**src/rtl/uart_tx_serializer.sv**
```systemverilog
// -----------------------------------------------------------------------------
// uart_tx_serializer
//   UART transmit stage that sits directly downstream of a baud-rate counter.
//   A parallel word is accepted through a valid/ready handshake and shifted out
//   LSB-first as a start / data / [parity] / stop frame. While a frame is in
//   flight, baud_en holds the counter running. The counter's overflow pulse
//   comes back as baud_tick and marks the last cycle of each serial bit.
//
// Parameters
//   DATA_W     data bits per frame (5..9)
//   PARITY_EN  1 = insert a parity bit after the data bits
//   PARITY_ODD 1 = odd parity, 0 = even parity
//   STOP_BITS  number of stop bits (1 or 2)
//
// Ports
//   clk        system clock
//   rst        asynchronous reset, active-low
//   baud_tick  1-cycle pulse from the baud counter, last cycle of a bit
//   tx_data    word to send, sampled on the handshake edge
//   tx_valid   producer has a word
//   tx_ready   block can accept a word (registered)
//   baud_en    enable to the baud counter, high for the whole frame (registered)
//   tx         serial line, idle high (registered)
//   tx_busy    frame in progress (registered)
//   tx_done    1-cycle pulse in the last cycle of the final stop bit
// -----------------------------------------------------------------------------
module uart_tx_serializer #(
    parameter int DATA_W     = 8,
    parameter int PARITY_EN  = 0,
    parameter int PARITY_ODD = 0,
    parameter int STOP_BITS  = 1
) (
    input  logic              clk,
    input  logic              rst,
    input  logic              baud_tick,
    input  logic [DATA_W-1:0] tx_data,
    input  logic              tx_valid,
    output logic              tx_ready,
    output logic              baud_en,
    output logic              tx,
    output logic              tx_busy,
    output logic              tx_done
);

    localparam int CNT_W = (DATA_W > 1) ? $clog2(DATA_W) : 1;
    localparam logic [CNT_W-1:0] LAST_BIT  = CNT_W'(DATA_W - 1);
    localparam logic             LAST_STOP = 1'(STOP_BITS - 1);
    localparam logic             ODD_BIT   = 1'(PARITY_ODD);
    localparam logic             PAR_ON    = 1'(PARITY_EN);

    typedef enum logic [2:0] {
        IDLE   = 3'd0,
        START  = 3'd1,
        DATA   = 3'd2,
        PARITY = 3'd3,
        STOP   = 3'd4
    } state_t;

    // Even parity of a data word; the odd/even selection is applied by the caller.
    function automatic logic parity_of(input logic [DATA_W-1:0] d);
        return ^d;
    endfunction

    state_t            state_q,    state_d;
    logic [DATA_W-1:0] shift_q,    shift_d;
    logic              parity_q,   parity_d;
    logic [CNT_W-1:0]  bit_cnt_q,  bit_cnt_d;
    logic              stop_cnt_q, stop_cnt_d;
    logic              tx_q,       tx_d;
    logic              baud_en_q,  baud_en_d;
    logic              tx_ready_q, tx_ready_d;
    logic              tx_busy_q,  tx_busy_d;
    logic              tx_done_s;

    // State and output registers; reset drops the line high at once, even mid-frame.
    always_ff @(posedge clk or negedge rst) begin
        if (!rst) begin
            state_q    <= IDLE;
            shift_q    <= '0;
            parity_q   <= 1'b0;
            bit_cnt_q  <= '0;
            stop_cnt_q <= 1'b0;
            tx_q       <= 1'b1;
            baud_en_q  <= 1'b0;
            tx_ready_q <= 1'b1;
            tx_busy_q  <= 1'b0;
        end else begin
            state_q    <= state_d;
            shift_q    <= shift_d;
            parity_q   <= parity_d;
            bit_cnt_q  <= bit_cnt_d;
            stop_cnt_q <= stop_cnt_d;
            tx_q       <= tx_d;
            baud_en_q  <= baud_en_d;
            tx_ready_q <= tx_ready_d;
            tx_busy_q  <= tx_busy_d;
        end
    end

    // Next-state logic: frame sequencing, driven by baud_tick outside IDLE.
    always_comb begin
        state_d    = state_q;
        shift_d    = shift_q;
        parity_d   = parity_q;
        bit_cnt_d  = bit_cnt_q;
        stop_cnt_d = stop_cnt_q;
        tx_done_s  = 1'b0;
        case (state_q)
            IDLE: begin
                // baud_tick is deliberately not looked at here.
                if (tx_valid && tx_ready_q) begin
                    shift_d    = tx_data;
                    parity_d   = parity_of(tx_data) ^ ODD_BIT;
                    bit_cnt_d  = '0;
                    stop_cnt_d = 1'b0;
                    state_d    = START;
                end else begin
                    state_d = IDLE;
                end
            end
            START: begin
                if (baud_tick) begin
                    state_d = DATA;
                end else begin
                    state_d = START;
                end
            end
            DATA: begin
                if (baud_tick) begin
                    if (bit_cnt_q == LAST_BIT) begin
                        state_d = PAR_ON ? PARITY : STOP;
                    end else begin
                        shift_d   = shift_q >> 1;
                        bit_cnt_d = bit_cnt_q + CNT_W'(1);
                    end
                end else begin
                    state_d = DATA;
                end
            end
            PARITY: begin
                if (baud_tick) begin
                    state_d = STOP;
                end else begin
                    state_d = PARITY;
                end
            end
            STOP: begin
                if (baud_tick) begin
                    if (stop_cnt_q == LAST_STOP) begin
                        tx_done_s = 1'b1;
                        state_d   = IDLE;
                    end else begin
                        stop_cnt_d = stop_cnt_q + 1'b1;
                    end
                end else begin
                    state_d = STOP;
                end
            end
            default: begin
                state_d = IDLE;
            end
        endcase
    end

    // Output logic: registered outputs are computed from the next state, so they
    // line up with the state they describe instead of lagging by a cycle.
    always_comb begin
        tx_d       = 1'b1;
        baud_en_d  = (state_d != IDLE);
        tx_ready_d = (state_d == IDLE);
        tx_busy_d  = (state_d != IDLE);
        case (state_d)
            IDLE:    tx_d = 1'b1;
            START:   tx_d = 1'b0;
            DATA:    tx_d = shift_d[0];
            PARITY:  tx_d = parity_d;
            STOP:    tx_d = 1'b1;
            default: tx_d = 1'b1;
        endcase
    end

    assign tx       = tx_q;
    assign baud_en  = baud_en_q;
    assign tx_ready = tx_ready_q;
    assign tx_busy  = tx_busy_q;
    // tx_done has to sit inside the final stop bit's last cycle, so it is not registered.
    assign tx_done  = tx_done_s;

endmodule

```
**config.mk**
```make
export PLATFORM = asap7
export DESIGN_NAME = uart_tx_serializer
export DESIGN_NICKNAME = d
export VERILOG_FILES = /design/src/rtl/uart_tx_serializer.sv
export SDC_FILE = /design/constraint.sdc
export NUM_CORES = 1
export LEC_CHECK = 0
export ABC_AREA = 0
export BUFFER_PORTS_ARGS = -buffer_cell BUFx2_ASAP7_75t_R
export CORE_ASPECT_RATIO = 1.5
export CORE_MARGIN = 2
export CORE_UTILIZATION = 25
export CORNER = TC
export DETAILED_ROUTE_END_ITERATION = 8
export GPL_ROUTABILITY_DRIVEN = 0
export PLACE_DENSITY_LB_ADDON = 0.12
export SKIP_LAST_GASP = 1
export SLEW_MARGIN = 40
export SYNTH_ARGS = -nofsm -noshare
export SYNTH_HDL_FRONTEND = slang
export SYNTH_SLANG_ARGS = --single-unit
```
**constraint.sdc**
```tcl
# times in ps, capacitances in fF
create_clock -name clk -period 450 [get_ports clk]
set_input_delay 45 -clock clk [delete_from_list [all_inputs] [get_ports clk]]
set_output_delay 45 -clock clk [all_outputs]
set_load 5 [all_outputs]
```
==> results by group, run 1 <==
Setup path
  • CP endpoint kind: flop
  • Worst EP required: 484 ps
  • Arr. time, crit path: 306 ps
  • R2r endpoint: tx
  • Worst r2r src: state_q[2]
  • Kind of critical path: reg2reg
  • Crit path launch type: flop
  • R2R Setup Slk: 179 ps
  • FF-to-FF path depth: 4
  • Crit-path max FO: 13
  • Worst setup path startpoint: state_q[2]

Synthesis
  • Ranking of synthesized cells by area: DFFASRHQNx1 (48%), XNOR2x2 (6.7%), AO22x1 (6.4%)
  • Yosys warning count: 1
  • Seq/Total Area, Yosys: 0.477
  • Seq cells post-synth: 18
  • Synthesized area per cell: 0.151 µm²
  • Mapped cell area: 14.3 µm²
  • Syn Inst Count: 95
  • Yosys cell types: 31
  • Top cell type's share of synthesized area: 0.477
  • Post-synth top area cell: DFFASRHQNx1

CTS
  • CTS max path bufs: 2
  • # clock sinks: 18
  • CTS root buf: BUFx2
  • Clock Latency Late Sink: 46 ps
  • Num CTS Buffers: 3
  • CTS clock-pin slew for the worst setup and hold paths: 34 ps
  • CTS H-tree depth: 1
  • CTS-repair resized insts: 0
  • CTS Hold Bufs: 0
  • CTS tree: done
  • Post-CTS Setup Repair Bufs: 0

Drt
  • Vias per cell: 4.63
  • Via Count: 898
  • Detailed Route WL: 267 µm
  • Final antenna-violating net count: 0
  • Average wire per standard cell: 1.38 µm
  • 1st-iter DRT viols: 5
  • First-pass DRT Iterations: 3
  • Drt drc: 0

Timing
  • FMAX: 3.68 GHz
  • Max-slew violations: 0
  • Tmin final: 271 ps
  • Clock skew: 4.20 ps
  • Fin crit share: 0.603
  • Slew at the pin with the worst max-slew slack: 96.4 ps
  • Slew headroom: 0.699
  • Hold Fails Final Rpt: 0
  • RSZ-0062 raised after global routing: no
  • Final setup vio count: 0
  • Fin Setup TNS: 0 ps

Finish
  • Diode count: 0
  • Multi-input gate area: 5.99 µm²
  • Most frequent cells in the layout: INVx1 (19), BUFx2 (19), DFFASRHQNx1 (18), TIEHIx1 (18)
  • Reg area: 6.82 µm²
  • Layout cell share with drive strength beyond 1: 0.359
  • Layout area overhead: 26.6%
  • Post-Route Utilization: 0.333
  • Final nets: 141
  • Fill cells: 283
  • Post-route cell area: 18.1 µm²

Global route
  • Total Routing Usage GR: 0.0259
  • First-pass GRT wire length: 446 µm
  • Largest net degree at the start of global routing: 19
  • Vias in the first global route: 921
  • Grt ovf: 0

Floorplanning
  • Die H: 13.3 µm
  • Core Area: 54.4 µm²
  • Initial cell density of the core: 0.263
  • Die area: 135 µm²
  • FP Rows: 33
  • Die span in x: 10.2 µm
  • Io pins: 17

Power
  • Leak pwr: 10.5 nW
  • Worst VDD drop: 1560 µV
  • PD cells: 12900 mW/mm²
  • Sw frac: 0.379
  • Cell internal pwr: 0.145 mW
  • Clock power share: 0.127
  • Sw power: 0.0884 mW
  • Comb pwr share: 0.499
  • Sequential power share: 0.374

Placed design
  • Port Buffer Count: 16
  • HPWL Detailed: 216 µm
  • Placed Instance Area: 17.7 µm²

Run
  • Max-cap viol count: 0

Worst hold path
  • Hold Crit Class: in2async

Outcome
  • Run status: finished, final reports clean
==> per-layer routing <==
| layer | GRT usage | vias to the layer above | wire [µm] |
|---|---|---|---|
| M4 | 0.0141 | 6 | 27 |
| M6 | 0 | 0 | 0 |
| M3 | 0.0520 | 33 | 131 |
| M1 | - | 360 | - |
| M5 | 0.0102 | 0 | 6 |
| M7 | 0 | - | 0 |
| M2 | 0.0504 | 499 | 101 |
==> power groups by stage <==
stage	Sequential [mW]	Combinational, mW	Clock, mW
final	0.0872	0.116	0.0296
after floorplan	0.0874	0.108	0
after CTS	0.0874	0.118	0.0303
after global placement	0.0889	0.117	0
after global routing	0.0887	0.123	0.0321
after detailed placement	0.0890	0.117	0
==> final cells by class <==
type                       instances  share of cell area
tie                               18              0.0434
multi-input combinational         50               0.331
tap                               66               0.106
sequential                        18               0.377
clock buffer                       4              0.0217
inverter                          22              0.0571
timing repair buffer              16              0.0644
==> synth_stat cells <==
master / count
AND2x2: 2
AND3x1: 3
AND4x1: 1
AND4x2: 3
AND5x1: 1
AO211x2: 1
AO21x1: 7
AO21x2: 1
AO22x1: 7
AO32x1: 1
AOI22x1: 1
BUFx2: 1
BUFx3: 1
BUFx4f: 1
BUFx6f: 1
DFFASRHQNx1: 18
INVx1: 19
INVx2: 1
INVx3: 2
NOR2x1: 1
OA21x2: 3
OA31x2: 1
OAI21x1: 2
OR2x2: 2
OR2x6: 1
OR3x1: 2
OR3x2: 1
OR4x1: 1
TIEHIx1: 1
XNOR2x2: 6
XOR2x2: 2
==> worst max-delay path, stage by stage, from the launching register on <==
cell,delay (ps)
DFFASRHQNx1,82
AND5x1,80
OR2x2,46
AND3x1,28
AO211x2,22
==> per-stage QoR <==
stage	cells	setup slack (ps)	power, mW	hold slack, ps
after global placement	190	183	0.206	57.9
after detailed placement	190	181	0.206	56.1
after floorplan	112	208	0.196	18.3
after global routing	194	172	0.244	1.12
after CTS	194	178	0.236	2.03
final	194	179	0.233	2.08
==> flip-flops by register name, indices dropped and copies added, names as in the netlist <==
name / cells
parity_q: 1
bit_cnt_q: 3
tx_busy: 1
tx: 1
tx_ready: 1
state_q: 3
shift_q: 8
==> logic make-up (layout without fill, tap and decap cells) <==
group,count (synthesis),count (layout),synth area share
AO/OA/AOI/OAI,24,24,0.202
flip-flops,18,18,0.477
AND/OR/NAND/NOR,18,18,0.127
other,1,18,0.00305
XOR/XNOR,8,8,0.0896
buffers and inverters,26,42,0.102
==> how the worst max path moves through the flow <==
stage                               to  cells after the start
after floorplan           bit_cnt_q[1]                      6
after global placement              tx                      4
after detailed placement            tx                      4
after CTS                           tx                      4
after global routing                tx                      4
final                               tx                      4
Power figures use the tool's default switching activity.
==> inputs of run 2 (changes only) <==
- clock period: 450 -> 240 ps (I/O delays scaled with it)
==> results by group, run 2 (synthesized netlist as in run 1, its figures left out) <==
CTS
  • CTS tree: done
  • CTS H-tree depth: 1 (unchanged)
  • CTS root buf: BUFx2
  • Num CTS Buffers: 3 (unchanged)
  • Clock Latency Late Sink: 46 ps (about the same)
  • # clock sinks: 18 (unchanged)
  • CTS max path bufs: 2 (unchanged)
  • CTS clock-pin slew for the worst setup and hold paths: 34 ps (about the same)

Setup path
  • Crit-path slowest cell: DFFASRHQNx1
  • Arr. time, crit path: 265 ps (-41 ps)
  • CP peak stage delay: 75 ps (-7 ps)
  • Worst-path cell chain: OA31x2, AND4x2, BUFx6f, AO22x1, AO21x1
  • FF-to-FF path depth: 5 (+1)
  • Crit-path max FO: 5 (-8)
  • Worst r2r src: state_q[0]
  • R2R Setup Slk: 5 ps (-173 ps)
  • R2r endpoint: shift_q[6]
  • CP Capture Point: shift_q[6]
  • Crit path launch type: flop
  • Worst EP required: 270 ps (-214 ps)
  • Worst setup path startpoint: state_q[0]
  • Kind of critical path: reg2reg
  • CP endpoint kind: flop

Timing
  • Clock skew: 3.72 ps (-0.484 ps)
  • Slew headroom: 0.840 (+0.141)
  • Final setup vio count: 0 (unchanged)
  • RSZ-0062 raised after global routing: yes
  • Fin Setup TNS: 0 ps (unchanged)
  • Slew at the pin with the worst max-slew slack: 51.2 ps (-45.2 ps)
  • Fin crit share: 0.978 (+0.375)
  • Max-slew violations: 0 (unchanged)
  • Hold_ws: 3.56 ps (+1.48 ps)
  • Tmin final: 235 ps (-36.8 ps)
  • FMAX: 4.26 GHz (+16%)
  • Hold Fails Final Rpt: 0 (unchanged)

Outcome
  • Run status: finished, final reports clean

Drt
  • Final antenna-violating net count: 0 (unchanged)
  • 1st-iter DRT viols: 19 (+14)
  • Vias per cell: 4.72 (+1.9%)
  • First-pass DRT Iterations: 2 (-1)
  • Via Count: 995 (+11%)
  • Average wire per standard cell: 1.38 µm (+0.21%)
  • Drt drc: 0 (unchanged)
  • Detailed Route WL: 291 µm (+9.0%)

Floorplanning
  • Core Area: 54.4 µm² (unchanged)
  • Io pins: 17 (unchanged)
  • Die span in x: 10.2 µm (unchanged)
  • Initial cell density of the core: 0.263 (unchanged)
  • Die area: 135 µm² (unchanged)
  • FP Rows: 33 (unchanged)
  • Die H: 13.3 µm (unchanged)

Power
  • PD cells: 24000 mW/mm² (+86%)
  • Cell internal pwr: 0.301 mW (+110%)
  • Worst VDD drop: 3810 µV (+140%)
  • Leak pwr: 13.2 nW (+26%)
  • Clock power share: 0.116 (-0.011)
  • Comb pwr share: 0.547 (+0.048)
  • Final Power: 0.477 mW (+100%)
  • Sw frac: 0.368 (-0.0115)
  • Sequential power share: 0.337 (-0.037)
  • Sw power: 0.175 mW (+98%)

Global route
  • Total Routing Usage GR: 0.0283 (+0.00239)
  • Grt ovf: 0 (unchanged)
  • First-pass GRT wire length: 485 µm (+8.7%)
  • Largest net degree at the start of global routing: 11 (-8)
  • Vias in the first global route: 1000 (+8.6%)

Run
  • Max-cap viol count: 0 (unchanged)

Finish
  • Diode count: 0 (unchanged)
  • Final nets: 158 (+12%)
  • Post-route cell area: 19.9 µm² (+9.7%)
  • Post-Route Utilization: 0.366 (+0.0322)
  • Layout area overhead: 38.8%
  • Fill cells: 291 (+2.8%)
  • Register bank with the most flops: shift_q
  • Commonest non-fill, non-tap cell in the layout: BUFx2
  • Layout cell share with drive strength beyond 1: 0.448 (+0.0889)
  • Most frequent cells in the layout: BUFx2 (23), INVx1 (18), DFFASRHQNx1 (18), TIEHIx1 (18), BUFx3 (11)
  • Regs by FF count: shift_q: 8 flops, bit_cnt_q: 3 flops, state_q: 3 flops
  • Max reg flops: 8 (unchanged)

Placed design
  • Port Buffer Count: 16 (unchanged)
  • HPWL Detailed: 229 µm (+6.1%)
  • Placed Instance Area: 18.8 µm² (+5.9%)

Worst hold path
  • Hold Crit Class: in2async
run 2: stage by stage:
step	std cells	setup slack, ps
after floorplan	112	-1.04
after global placement	200	8.88
after detailed placement	200	4.37
after CTS	210	1.39
after global routing	211	-1.53
final	211	5.34
run 2: timing repair:
action                                 CTS  global route
endpoints found under the hold margin   20             0
setup endpoints to repair                3             8
setup buffers                            1             1
pin swaps                                1             2
hold buffers                             5             0
resized for setup                        0             6
run 2: worst min path at each step:
stage	from	endpoint	slack (ps)	cells past startpoint
6_report	rst	bit_cnt_q[0]	4	3
5_1_grt	rst	bit_cnt_q[0]	3	3
4_1_cts	rst	bit_cnt_q[0]	3	3
3_5_place_dp	rst	shift_q[0]	39	1
3_3_place_gp	rst	shift_q[0]	39	1
2_1_floorplan	rst	tx	-3	0
run 2: final cells by class:
type	instances	area, µm²	area share
multi-input cells	50	6.17	0.310
repair buffers	33	2.71	0.136
clock buffers	4	0.394	0.0198
tie cells	18	0.787	0.0396
well taps	66	1.92	0.0968
inverters	22	1.06	0.0536
flip-flops and latches	18	6.82	0.343
run 2: critical path, delay by kind of cell (launching register included):
kind	cells	cell delay, ps
simple gates	1	45
buf+inv	1	23
compound gates	3	75
flops	1	75
run 2: power by group through the flow:
stage	clock (mW)	sequential [mW]	combinational, mW
detailed placement	0	0.165	0.252
finish	0.0553	0.161	0.261
CTS	0.0568	0.161	0.256
global route	0.0590	0.163	0.276
global placement	0	0.165	0.252
floorplan	0	0.165	0.205
run 2: routing by layer:
layer | share of wire | track usage | wire length (µm)
M2 | 0.40 | 0.0579 | 116
M3 | 0.48 | 0.0543 | 139
M4 | 0.072 | 0.0132 | 21
M5 | 0.048 | 0.0135 | 14
M6 | 0 | 0 | 0
M7 | 0 | 0 | 0
